[src/rtl/pd_pkg.sv]
// pd_pkg: shared widths, run FSM states and event record layout for the pattern-detect tracker.
package pd_pkg;
    localparam int LEN_W   = 8;
    localparam int STAMP_W = 16;
    localparam int CNT_W   = 32;

    typedef enum logic {PD_IDLE, PD_RUN} pd_state_e;

    typedef struct packed {
        logic [LEN_W-1:0]   len;
        logic [STAMP_W-1:0] stamp;
    } pd_evt_t;
endpackage

[src/rtl/pd_evt_buf.sv]
// pd_evt_buf: single-entry valid/ready holding register; drops and flags records arriving while full.
module pd_evt_buf import pd_pkg::*; #(
    parameter int W = $bits(pd_evt_t)
) (
    input  logic         clk_i,
    input  logic         rst_ni,
    input  logic         clear_i,
    input  logic         in_valid,
    input  logic [W-1:0] in_data,
    input  logic         ready,
    output logic         valid,
    output logic [W-1:0] data,
    output logic         overflow
);
    logic load;

    // a handshake frees the slot in the same cycle, so accept-and-reload never drops
    always_comb load = in_valid & (~valid | ready);

    always_ff @(posedge clk_i or negedge rst_ni) begin
        if (!rst_ni) begin
            valid    <= 1'b0;
            data     <= '0;
            overflow <= 1'b0;
        end else if (clear_i) begin
            valid    <= 1'b0;
            data     <= '0;
            overflow <= 1'b0;
        end else begin
            valid    <= load ? 1'b1 : (valid & ~ready);
            overflow <= overflow | (in_valid & valid & ~ready);
            if (load) data <= in_data;
        end
    end
endmodule

[src/rtl/pd_event_tracker.sv]
// pd_event_tracker: groups qualified match cycles into timestamped runs and reports runs meeting a length threshold.
module pd_event_tracker import pd_pkg::*; #(
    parameter int LEN_W   = pd_pkg::LEN_W,
    parameter int STAMP_W = pd_pkg::STAMP_W,
    parameter int CNT_W   = pd_pkg::CNT_W
) (
    input  logic               clk_i,
    input  logic               rst_ni,
    input  logic               en_i,
    input  logic               clear_i,
    input  logic               match_i,
    input  logic [LEN_W-1:0]   run_thresh_i,
    output logic               evt_valid_o,
    input  logic               evt_ready_i,
    output logic [LEN_W-1:0]   evt_len_o,
    output logic [STAMP_W-1:0] evt_stamp_o,
    output logic [CNT_W-1:0]   total_o,
    output logic               overflow_o
);
    localparam int EW = LEN_W + STAMP_W;

    pd_state_e          state_q, state_d;
    logic [STAMP_W-1:0] stamp_q, start_q;
    logic [LEN_W-1:0]   len_q, len_d, thr;
    logic [CNT_W-1:0]   total_q;
    logic               m, qualify, pend_v_q;
    logic [EW-1:0]      pend_q, evt_data;

    always_comb begin
        m       = en_i & match_i;
        state_d = m ? PD_RUN : PD_IDLE;
        len_d   = (state_q == PD_IDLE) ? LEN_W'(1) : (&len_q ? len_q : len_q + 1'b1);
        thr     = (run_thresh_i == '0) ? LEN_W'(1) : run_thresh_i;
        qualify = (state_q == PD_RUN) && !m && (len_q >= thr);
    end

    // the finished run is staged one cycle so a new run can start while the old one is emitted
    always_ff @(posedge clk_i or negedge rst_ni) begin
        if (!rst_ni) begin
            state_q  <= PD_IDLE;
            stamp_q  <= '0;
            start_q  <= '0;
            len_q    <= '0;
            total_q  <= '0;
            pend_v_q <= 1'b0;
            pend_q   <= '0;
        end else if (clear_i) begin
            state_q  <= PD_IDLE;
            stamp_q  <= '0;
            start_q  <= '0;
            len_q    <= '0;
            total_q  <= '0;
            pend_v_q <= 1'b0;
            pend_q   <= '0;
        end else begin
            state_q  <= state_d;
            pend_v_q <= qualify;
            if (en_i) stamp_q <= stamp_q + 1'b1;
            if (m) len_q <= len_d;
            if (m && state_q == PD_IDLE) start_q <= stamp_q;
            if (m && !(&total_q)) total_q <= total_q + 1'b1;
            if (qualify) pend_q <= {len_q, start_q};
        end
    end

    pd_evt_buf #(.W(EW)) u_buf (
        .clk_i    (clk_i),
        .rst_ni   (rst_ni),
        .clear_i  (clear_i),
        .in_valid (pend_v_q),
        .in_data  (pend_q),
        .ready    (evt_ready_i),
        .valid    (evt_valid_o),
        .data     (evt_data),
        .overflow (overflow_o)
    );

    assign {evt_len_o, evt_stamp_o} = evt_data;
    assign total_o = total_q;
endmodule

[config.mk]
export PLATFORM = asap7
export DESIGN_NAME = pd_event_tracker
export DESIGN_NICKNAME = d
export VERILOG_FILES = /design/src/rtl/pd_pkg.sv /design/src/rtl/pd_evt_buf.sv /design/src/rtl/pd_event_tracker.sv
export SDC_FILE = /design/constraint.sdc
export NUM_CORES = 1
export LEC_CHECK = 0
export BUFFER_PORTS_ARGS = -buffer_cell BUFx2_ASAP7_75t_R
export CORE_UTILIZATION = 38
export CORNER = BC
export CTS_CLUSTER_SIZE = 25
export DETAILED_ROUTE_END_ITERATION = 8
export PLACE_DENSITY_LB_ADDON = 0.3
export SYNTH_ARGS = -nofsm -noshare
export SYNTH_HDL_FRONTEND = slang
export SYNTH_SLANG_ARGS = --single-unit
[constraint.sdc]
# times in ps, capacitances in fF
create_clock -name clk_i -period 430 [get_ports clk_i]
set_input_delay 86 -clock clk_i [delete_from_list [all_inputs] [get_ports clk_i]]
set_output_delay 86 -clock clk_i [all_outputs]
set_load 1 [all_outputs]
======== Word-level counts from Yosys, hierarchy flattened ========
Index checks and enable logic that the tools add are counted.
operators by class
  order comparisons ....................... 1
  mux-type cells .......................... 21
  equal/unequal tests ..................... 1
  $add $sub $neg .......................... 3
  reductions and logical operators ........ 16
  bitwise gates (word level) .............. 10
operator list
  cell                                           count
  two-way mux 24 bit                             4
  two-way mux 16 bit                             4
  two-way mux 32 bit                             2
  two-way mux 8 bit                              5
  adder 32 x 1 -> 32 bit, second input constant  1
  AND reduction 32 bit                           1
  adder 16 x 1 -> 16 bit, second input constant  1
  nonzero test 2 bit                             6
  adder 8 x 1 -> 8 bit, second input constant    1
  greater-or-equal comparator 8 bit              1
  zero test 8 bit                                1
  AND reduction 8 bit                            1
  two-way mux 1 bit                              6
  AND 1 bit                                      5
  logical AND 1 bit                              4
  inequality test 3 bit, second input constant   1
  NOT 1 bit                                      3
  zero test 1 bit                                2
  bitwise OR 1 bit                               2
  AND reduction 2 bit                            1
word-level totals
  logic and storage cells ................. 62
  output and inout port bits .............. 58
  register bits after elaboration ......... 124

======== Depth between registers and ports, before layout ========
Gate-level depths: netlist (run 1).
  word-level depth ........................ 6
  mapped depth ............................ 11
  mapped depth without buffers ............ 6

======== By module ========
A second synthesis (run 1) with hierarchy kept.
unflattened totals
  cells, all modules ...................... 670
  area total of the unflattened synthesis .. 96.111 sq um
modules (own cells, without submodules)
  module            area each (sq um)  cells each  seq. area each (sq um)  times used
  pd_event_tracker  77.055             531         37.150                  1
  pd_evt_buf        19.056             139         9.856                   1

======== Worst setup path after synthesis (run 1) ========
Ideal clock, no wire load.
  path type ............................... register to register
  start ................................... register total_q[0] (netlist: total_o[0])
  end ..................................... register total_q[20] (netlist: total_o[20])
  setup time .............................. 14.6 ps
  data arrival time ....................... 251.8 ps
  clock period less this slack ............ 266.5 ps
  stages on the path, launching flop included .. 11
  slack ................................... 163.5 ps
  data required time ...................... 415.4 ps
  path buffers ............................ 4
  cells stage by stage .................... DFFASRHQNx1 OR4x2 OR5x1 BUFx3 OR3x1 BUFx6f OA21x2 BUFx6f BUFx12f OAI21x1 AO21x2
on the way
  word-level cells in the longest chain between the ends .. 4
RTL lines
  element                                                                         line                    text
  start: declaration                                                              pd_event_tracker.sv:25  logic [CNT_W-1:0] total_q;
  start signal: assignment                                                        pd_event_tracker.sv:61  if (m && !(&total_q)) total_q <= total_q + 1'b1;
  parallel branches: the longest is 4 deep, another holds adder 32 x 1 -> 32 bit  n/a
Parallel ways; which one is timed is not known. The select of a mux whose other input is x is not followed.
A chain may end at the register's enable or synchronous reset.

======== Final worst setup path (run 1) ========
  start ................................... register total_q[0] (netlist: total_o[0])
  end ..................................... register total_q[10] (netlist: total_o[10])
The elaborated chain is that of the path after synthesis.

==> qor.yml, run 1 <==
status: "complete, no violations"
cts.reportedPaths.clkPinSlew_ps: 13
io-pin-count: 72
fp-row-count: 56
post_synth.cell_area_avg_um2: 0.156
dr.first_iter.drc_count: 152
critPathMaxStageDelay_ps: 60
pwr-share-clk_pct: 58.4
p_per_area_nw_per_um2: 7530
cts_setup_buffers: 0
firstDrtPassIters: 4
synth.area.top_cells: "DFFASRHQNx1 (53%), OAI22x1 (6.4%), INVx1 (4.4%), OAI21x1 (4.2%), OA211x2 (3.1%)"
arrival_ps: 369
power_switching_w: 0.000267
ir_worst_vdd_v: 0.00265
p_leak_nw: 46.2
synth_comb_area_leader: "compound AO/OA/AOI/OAI gates"
grt_pass1_wl_um: 2660
finalPower_w: 0.000794
synth-seq-cells: 124
min_period_ps: 323
start_util_pct: 38.7
hold_class: "flip-flop to flip-flop"
wl_m3_um: 767
worstSetupPathType: "flip-flop to flip-flop"
finalSetupViolCount: 0
rsz0062_at_grt: "no"
grt_overflow: 0
grt_pass1_vias: 5345
grt_max_degree: 68
drt_wl_total_um: 1590
wl_per_cell_um: 1.81
vias_per_cell: 6.54
swShare_pct: 33.6
ys.flop_type: "DFFASRHQNx1"
coreArea_um2: 231
async_reset_ff_share_pct: 100
seqPwrFrac_pct: 32.6
yosys.area_share.adder_pct: 0.147
cts_buffers: 17
slew_headroom_pct: 27.2
setup_ws_ps: 107
synth_xor_area_share_pct: 1.81
syn-instance-count: 574
cts_max_path_buffers: 2
postCtsHoldBufs: 0
die_x_um: 17.3
dieArea_um2: 300
max_slew.worst_pin.slew_ps: 233
synth_seq_area_share_pct: 52.6
path_cells: "OR4x2 -> OR5x1 -> OR3x1 -> OAI21x1 -> AO21x1 -> AO32x1"
vias: 5733
cts-root-buf: "BUFx4"
drc: 0
port_buffers: 71
synth_largest_area_cell: "DFFASRHQNx1"
cts-resized-gates: 0
drv_cap: 0
endpoint_kind: "flip-flop"
dr_wl_m4_um: 122
cts.sinks: 124
wl_m2_um: 657
start_kind: "flip-flop"
synth_top_area_share_pct: 52.6
post-route-period-util_pct: 75.1
yosysUniqueCellTypes: 37
cts_tree: "built"
synthesis.area_um2: 89.3
n_antenna_cell: 0
slowest_stage: "OAI21x1"
worstSkewPairLatency_ps: 62
synth-simple-area-share_pct: 15.6
ys_warn_count: 1
p_comb_share_pct: 9.0
maxSlewViolCount: 0
hpwl_um: 1100
clock.fmax_ghz: 3.10
place_ws_ps: 79.6
track_usage_pct: 6.68
synth_common_cells: "DFFASRHQNx1 (124), INVx1 (89), OAI22x1 (39)"
synth_compound_area_share_pct: 21.9
crit_fanout: 23
fin_setup_tns_ps: 0
fin_skew_ps: 4.67
dieHeight_um: 17.3
final_antenna_net_count: 0
drive_gt1_share_pct: 26.0
yosysMostFrequentCell: "DFFASRHQNx1"
place.gp.congestion: 0.527
syn2layout_area_growth_pct: 18.0
nets: 766
cp.required_ps: 477
intPower_w: 0.000527
hold_viol: 0
cts_max_level: 4
[through the flow]
stage	hold WS, ps	cells	cell area, um^2	util [%]
after floorplan	36.9	697	94.7	-
after global placement	38.1	845	100	43.4
after detailed placement	38.3	845	100	43.4
after CTS	36.1	877	105	45.6
after global routing	37.4	877	105	45.6
final	35.4	877	105	45.6
[area by class of cell]
class | count | area [um^2]
Multi-Input combinational cell | 322 | 35.2
Tie cell | 124 | 5.42
Sequential cell | 124 | 47.0
Fill cell | 1186 | 126
Inverter | 89 | 3.89
Clock inverter | 14 | 1.53
Clock buffer | 18 | 3.60
Timing Repair Buffer | 74 | 5.51
Tap cell | 112 | 3.27
[layer usage]
| layer | track usage (%) | part of all wire [%] |
|---|---|---|
| M2 | 15.4 | 41 |
| M3 | 13.2 | 48 |
| M4 | 2.46 | 7.7 |
| M5 | 1.77 | 2.4 |
| M6 | 0 | 0 |
| M7 | 0 | 0 |
[power groups by stage]
| stage | Combinational [W] | Sequential [W] | Clock [W] |
|---|---|---|---|
| floorplan | 0.0000599 | 0.000260 | 0 |
| global placement | 0.0000717 | 0.000264 | 0 |
| detailed placement | 0.0000719 | 0.000264 | 0 |
| CTS | 0.0000722 | 0.000259 | 0.000470 |
| global route | 0.0000768 | 0.000259 | 0.000486 |
| finish | 0.0000718 | 0.000259 | 0.000463 |
[flip-flops by register name, indices dropped and copies added (netlist names)]
name            count
pend_q             24
pend_v_q            1
start_q            16
state_q             1
u_buf.overflow      1
total_o            32
len_q               8
u_buf.data         24
stamp_q            16
u_buf.valid         1
[kinds of logic after synthesis]
family,after synthesis
AOI/OAI and AO/OA,162
xor gates and xnor gates,10
adders and majority gates,1
buffers and inverters,127
DFF,124
other,1
and+or+nand+nor,149
[cells in the final DEF (no fill, tap or decap), types with 8 or more instances in the layout]
| cell type | n |
|---|---|
| DFFASRHQNx1 | 124 |
| TIEHIx1 | 124 |
| INVx1 | 89 |
| BUFx2 | 70 |
| OAI22x1 | 39 |
| OAI21x1 | 32 |
| NAND2x1 | 31 |
| OA211x2 | 24 |
| OR3x1 | 24 |
| AO21x1 | 19 |
| NOR2x1 | 17 |
| AND3x1 | 16 |
| BUFx10 | 16 |
| OA21x2 | 15 |
| OR4x1 | 15 |
| AND2x2 | 14 |
| OR2x2 | 11 |
| AOI21x1 | 11 |
| INVx5 | 8 |
[final timing paths]
path                       slack [ps]  cells after the start                   start                         end
max                               107                      6  total_o[0]$_DFFE_PN0P_     total_o[10]$_DFFE_PN0P_
max reg2reg                       107                      6  total_o[0]$_DFFE_PN0P_     total_o[10]$_DFFE_PN0P_
max in group asynchronous         282                      2                  rst_ni      start_q[7]$_DFFE_PN0P_
min in group asynchronous          48                      1                  rst_ni  u_buf.data[18]$_DFFE_PN0P_
min reg2reg                        35                      1   pend_q[0]$_DFFE_PN0P_   u_buf.data[0]$_DFFE_PN0P_
min                                35                      1   pend_q[0]$_DFFE_PN0P_   u_buf.data[0]$_DFFE_PN0P_
[worst max-delay path: cells and delay by family (launching register included)]
family,cells,cell delay [ps]
flops,1,57
simple gates,3,140
compound gates,3,101
Note: power is estimated with default switching activity, not from simulation.
==> inputs of run 2 (changes only) <==
==> constraint.sdc (replaced) <==
# times in ps, capacitances in fF
create_clock -name clk_i -period 260 [get_ports clk_i]
set_input_delay 52 -clock clk_i [delete_from_list [all_inputs] [get_ports clk_i]]
set_output_delay 52 -clock clk_i [all_outputs]
set_load 1 [all_outputs]
==> qor.yml, run 2 (synthesized netlist as in run 1, its figures left out) <==
status: "complete, no violations"
hold_class: "input port to flip-flop"
cts_setup_buffers: 0  # unchanged
dieArea_um2: 300  # unchanged
fin_skew_ps: 7.30  # +2.63 ps
cts.sinks: 124  # unchanged
die_x_um: 17.3  # unchanged
wl_m2_um: 657  # unchanged
grt_overflow: 0  # unchanged
rsz0062_at_grt: "no"
pwr-share-clk_pct: 58.7  # +0.3 points
power_switching_w: 0.000449  # +68%
syn2layout_area_growth_pct: 22.4
finalCoreUtilization_pct: 47.3  # +1.7 points
slowest_stage: "DFFASRHQNx1"
worstSkewPairLatency_ps: 66  # +4 ps
worstSetupPathType: "flip-flop to flip-flop"
min_path_cells: 2  # +1
vias_per_cell: 6.64  # +1.6%
swShare_pct: 33.1  # -0.53 points
p_comb_share_pct: 10.3  # +1.3 points
ff2ff_path_depth: 7  # +1
maxSlewViolCount: 0  # unchanged
cts_max_path_buffers: 2  # unchanged
arrival_ps: 300  # -69 ps
cts-resized-gates: 0  # unchanged
clock.fmax_ghz: 3.95  # +28%
hpwl_um: 1170  # +7.1%
seqPwrFrac_pct: 31.0  # -1.6 points
seq_area_um2: 47.0  # unchanged
coreArea_um2: 231  # unchanged
intPower_w: 0.000907  # +72%
firstDrtPassIters: 3  # -1
finalSetupViolCount: 0  # unchanged
grt_pass1_vias: 5632  # +5.4%
finalPower_w: 0.00136  # +71%
track_usage_pct: 6.88  # +0.20 points
p_per_area_nw_per_um2: 12400  # +65%
drv_cap: 0  # unchanged
fp-row-count: 56  # unchanged
cts_buffers: 17  # unchanged
final_antenna_net_count: 0  # unchanged
drt_wl_total_um: 1640  # +3.4%
hold_viol: 0  # unchanged
place.gp.congestion: 0.518  # -1.7%
cts-root-buf: "BUFx4"
ir_worst_vdd_v: 0.00411  # +55%
drc: 0  # unchanged
critPathTopFamily: "simple AND/OR/NAND/NOR gates"
r2r_start: "total_o[3]$_DFFE_PN0P_"
min_period_ps: 253  # -69.8 ps
wl_m3_um: 814  # +6.1%
post-route-period-util_pct: 97.3  # +22 points
dieHeight_um: 17.3  # unchanged
slew_headroom_pct: 65.7  # +39 points
nFillCells: 1183  # -0.25%
layout_common_cells: "DFFASRHQNx1 (124), TIEHIx1 (124), INVx1 (89)"
dr_wl_m4_um: 128  # +4.9%
cts_max_level: 4  # unchanged
path_cells: "OR4x2 -> OR5x1 -> BUFx3 -> OR2x2 -> OR4x1 -> OAI21x1 -> AO32x1"
hold_end: "u_buf.valid$_DFF_PN0_"
endpoint_kind: "flip-flop"
cts.reportedPaths.clkPinSlew_ps: 13  # about the same
hold_start: "clear_i"
postCtsHoldBufs: 1  # +1
wl_per_cell_um: 1.80  # -0.45%
r2r_slack_ps: 7  # -100 ps
grt_pass1_wl_um: 2710  # +2.0%
dr.first_iter.drc_count: 109  # -28%
fin_setup_tns_ps: 0  # unchanged
drive_gt1_share_pct: 29.2  # +3.1 points
multi_input_area_um2: 35.2  # unchanged
max_slew.worst_pin.slew_ps: 110  # -123 ps
crit_fanout: 8  # -65%
rr_endpoint: "total_o[23]$_DFFE_PN0P_"
io-pin-count: 72  # unchanged
critPathMaxStageDelay_ps: 47  # -13 ps
grt_max_degree: 60  # -12%
cp.required_ps: 307  # -170 ps
start_kind: "flip-flop"
n_antenna_cell: 0  # unchanged
cts_tree: "built"
port_buffers: 71  # unchanged
nets: 800  # +4.4%
start_util_pct: 38.7  # unchanged
p_leak_nw: 51.0  # +10%
largest_reg_flops: 32  # unchanged
cp_num_buf_inv: 1  # +1
vias: 6051  # +5.5%
highest_layer: "M5"
## run 2: cell types whose count changed in the layout (fill, tap and decap cells not counted), moves of 2 or more
cell / change
BUFx6f: +6
CKINVDCx5p33: +2
INVx5: -3
BUFx3: +27
## run 2: worst reg2reg max path: stages, from the launching register on
cell         delay (ps)
DFFASRHQNx1          47
OR4x2                41
OR5x1                38
BUFx3                19
OR2x2                27
OR4x1                37
OAI21x1              11
AO32x1               19
## run 2: worst max path at each step
stage                     depth (start not counted)  slack (ps)                      end                   start
after detailed placement                          7          12  total_o[23]$_DFFE_PN0P_  total_o[3]$_DFFE_PN0P_
after global routing                              7           3  total_o[23]$_DFFE_PN0P_  total_o[3]$_DFFE_PN0P_
after floorplan                                  10          -6  total_o[20]$_DFFE_PN0P_  total_o[0]$_DFFE_PN0P_
after global placement                            7          15  total_o[23]$_DFFE_PN0P_  total_o[3]$_DFFE_PN0P_
after CTS                                         7           8  total_o[23]$_DFFE_PN0P_  total_o[3]$_DFFE_PN0P_
final                                             7           7  total_o[23]$_DFFE_PN0P_  total_o[3]$_DFFE_PN0P_
## run 2: layout make-up
class | instances | share of cell area, %
Sequential cell | 124 | 43.0
Tap cell | 112 | 2.99
Tie cell | 124 | 4.96
Clock inverter | 13 | 1.72
Clock buffer | 19 | 3.51
Timing Repair Buffer | 108 | 8.07
Multi-Input combinational cell | 322 | 32.2
Inverter | 89 | 3.56
## run 2: routing by layer
layer	GRT usage [%]	vias to the layer above
M1	-	2277
M2	15.9	3454
M3	13.6	275
M4	2.41	45
M5	2.03	0
M6	0	0
M7	0	-
## run 2: power by group through the flow
stage | clock [W] | sequential (W) | combinational (W)
finish | 0.000796 | 0.000421 | 0.000139
global route | 0.000827 | 0.000421 | 0.000148
CTS | 0.000801 | 0.000421 | 0.000140
detailed placement | 0 | 0.000430 | 0.000139
global placement | 0 | 0.000430 | 0.000139
floorplan | 0 | 0.000429 | 0.0000990
## run 2: per-stage QoR
stage               area [um^2]  std cells  setup slack, ps  hold slack (ps)
CTS                         109        911             8.29             3.28
detailed placement          104        878             11.6             38.4
finish                      109        911             6.91             4.41
floorplan                  94.7        697            -6.13             35.1
global route                109        911             2.79             2.18
global placement            104        878             15.4             38.1
==> inputs of run 3 (changes only) <==
--- a/config.mk
+++ b/config.mk
@@ -6,7 +6,7 @@
 export NUM_CORES = 1
 export LEC_CHECK = 0
 export BUFFER_PORTS_ARGS = -buffer_cell BUFx2_ASAP7_75t_R
-export CORE_UTILIZATION = 38
+export CORE_UTILIZATION = 54
 export CORNER = BC
 export CTS_CLUSTER_SIZE = 25
 export DETAILED_ROUTE_END_ITERATION = 8
==> qor.yml, run 3 (synthesized netlist as in run 1, its figures left out) <==
status: "complete, no violations"
postCtsHoldBufs: 0  # -1
cts.sinks: 124  # unchanged
swShare_pct: 32.0  # -1.1 points
drc: 0  # unchanged
power_switching_w: 0.000424  # -5.5%
worstSkewPairLatency_ps: 61  # -5 ps
hold_viol: 0  # unchanged
drv_cap: 0  # unchanged
cts_max_path_buffers: 2  # unchanged
cts-root-buf: "BUFx4"
cts-resized-gates: 0  # unchanged
ir_worst_vdd_v: 0.00483  # +17%
worstSetupPathType: "flip-flop to flip-flop"
critPathTopFamily: "simple AND/OR/NAND/NOR gates"
drt_wl_total_um: 1580  # -3.4%
seqPwrFrac_pct: 31.7  # +0.7 points
dr.first_iter.drc_count: 206  # +89%
wl_m3_um: 838  # +2.9%
coreArea_um2: 162  # -30%
vias_per_cell: 6.78  # +2.1%
cts_setup_buffers: 0  # unchanged
cp_num_buf_inv: 1  # unchanged
fin_hold_ws_ps: 6.72  # +2.31 ps
fin_setup_tns_ps: 0  # unchanged
place.gp.congestion: 0.546  # +5.4%
nets: 795  # -0.63%
port_buffers: 71  # unchanged
vias: 6021  # -0.50%
p_comb_share_pct: 10.6  # +0.3 points
cts_buffers: 17  # unchanged
arrival_ps: 294  # -6 ps
grt_overflow: 0  # unchanged
dieHeight_um: 14.9  # -14%
firstDrtPassIters: 4  # +1
post-route-period-util_pct: 95.3  # -2.1 points
maxSlewViolCount: 0  # unchanged
min_period_ps: 248  # -5.34 ps
grt_pass1_wl_um: 2670  # -1.5%
finalSetupViolCount: 0  # unchanged
io-pin-count: 72  # unchanged
n_antenna_cell: 0  # unchanged
cts.reportedPaths.clkPinSlew_ps: 12  # about the same
endpoint_kind: "flip-flop"
slew_headroom_pct: 55.0  # -11 points
nFillCells: 825  # -30%
track_usage_pct: 9.00  # +2.1 points
cts_max_level: 4  # unchanged
die_x_um: 14.9  # -14%
critPathMaxStageDelay_ps: 51  # +4 ps
hold_class: "input port to async pin"
finalCoreUtilization_pct: 66.2  # +19 points
drive_gt1_share_pct: 28.7  # -0.45 points
cts_tree: "built"
p_per_area_nw_per_um2: 12300  # -0.45%
rsz0062_at_grt: "no"
grt_max_degree: 60  # unchanged
intPower_w: 0.000903  # -0.44%
grt_pass1_vias: 5728  # +1.7%
dieArea_um2: 221  # -26%
fin_skew_ps: 4.16  # -3.13 ps
crit_fanout: 10  # +2
clock.fmax_ghz: 4.04  # +2.2%
path_common_cell: "OR4x1"
finalPower_w: 0.00133  # -2.1%
layout_common_cells: "DFFASRHQNx1 (124), TIEHIx1 (124), INVx1 (89)"
dp_cells: 856  # -2.5%
final_cells: 888  # -2.5%
cp.required_ps: 307  # about the same
dr_wl_m4_um: 132  # +3.1%
start_util_pct: 55.0  # +16 points
wl_per_cell_um: 1.78  # -0.85%
largest_reg_flops: 32  # unchanged
final_antenna_net_count: 0  # unchanged
path_cells: "OR4x1 -> OR5x1 -> BUFx3 -> OR2x2 -> OR4x1 -> OAI21x1 -> AO32x1"
pwr-share-clk_pct: 57.8  # -0.9 points
wl_m2_um: 574  # -13%
slowest_stage: "DFFASRHQNx1"
start_kind: "flip-flop"
syn2layout_area_growth_pct: 20.4
fp-row-count: 47  # -16%
p_leak_nw: 50.0  # -1.9%
hpwl_um: 1160  # -0.72%
max_slew.worst_pin.slew_ps: 144  # +34.2 ps
## run 3: area by class of cell
type | instances | area (um^2) | area share [%]
sequential | 124 | 47.0 | 43.7
multi-input combinational | 322 | 35.2 | 32.8
timing repair buffer | 103 | 8.28 | 7.70
tie | 124 | 5.42 | 5.04
clock buffer | 20 | 3.91 | 3.63
inverter | 89 | 3.89 | 3.62
tap | 94 | 2.74 | 2.55
clock inverter | 12 | 1.05 | 0.976
## run 3: worst register-to-register path, delay by kind of cell (launching register included)
family                 cells  stage delay [ps]
AO/OA/AOI/OAI              2               29
flip-flops                 1               51
AND/OR/NAND/NOR            4              133
buffers and inverters      1               20
## run 3: final timing paths
check / startpoint / endpoint / slack [ps] / cells past startpoint
setup / recovery: total_o[10]$_DFFE_PN0P_ / total_o[23]$_DFFE_PN0P_ / 12 / 7
hold / removal: rst_ni / len_q[2]$_DFFE_PN0P_ / 7 / 1
setup reg to reg: total_o[10]$_DFFE_PN0P_ / total_o[23]$_DFFE_PN0P_ / 12 / 7
hold reg to reg: pend_q[7]$_DFFE_PN0P_ / u_buf.data[7]$_DFFE_PN0P_ / 36 / 1
max in group asynchronous: rst_ni / pend_q[14]$_DFFE_PN0P_ / 167 / 2
min in group clk_i: evt_ready_i / u_buf.valid$_DFF_PN0_ / 10 / 3
## run 3: routing by layer
| layer | up-vias | global-route usage (%) | part of all wire, % |
|---|---|---|---|
| M1 | 2266 | - | - |
| M3 | 315 | 18.9 | 53 |
| M2 | 3391 | 19.4 | 36 |
| M4 | 49 | 3.08 | 8.3 |
| M5 | 0 | 2.51 | 2.4 |
| M6 | 0 | 0 | 0 |
| M7 | - | 0 | 0 |
## run 3: power groups by stage
stage               sequential (W)  combinational (W)  clock (W)
CTS                       0.000420           0.000139   0.000774
global placement          0.000429           0.000137          0
global route              0.000420           0.000148   0.000796
floorplan                 0.000429          0.0000990          0
detailed placement        0.000429           0.000139          0
finish                    0.000420           0.000140   0.000767
## run 3: metrics by stage
step,setup slack [ps],cell area (um^2)
detailed placement,16.8,103
finish,12.2,108
floorplan,-6.13,94.7
global route,7.04,108
CTS,14.5,108
global placement,19.6,103
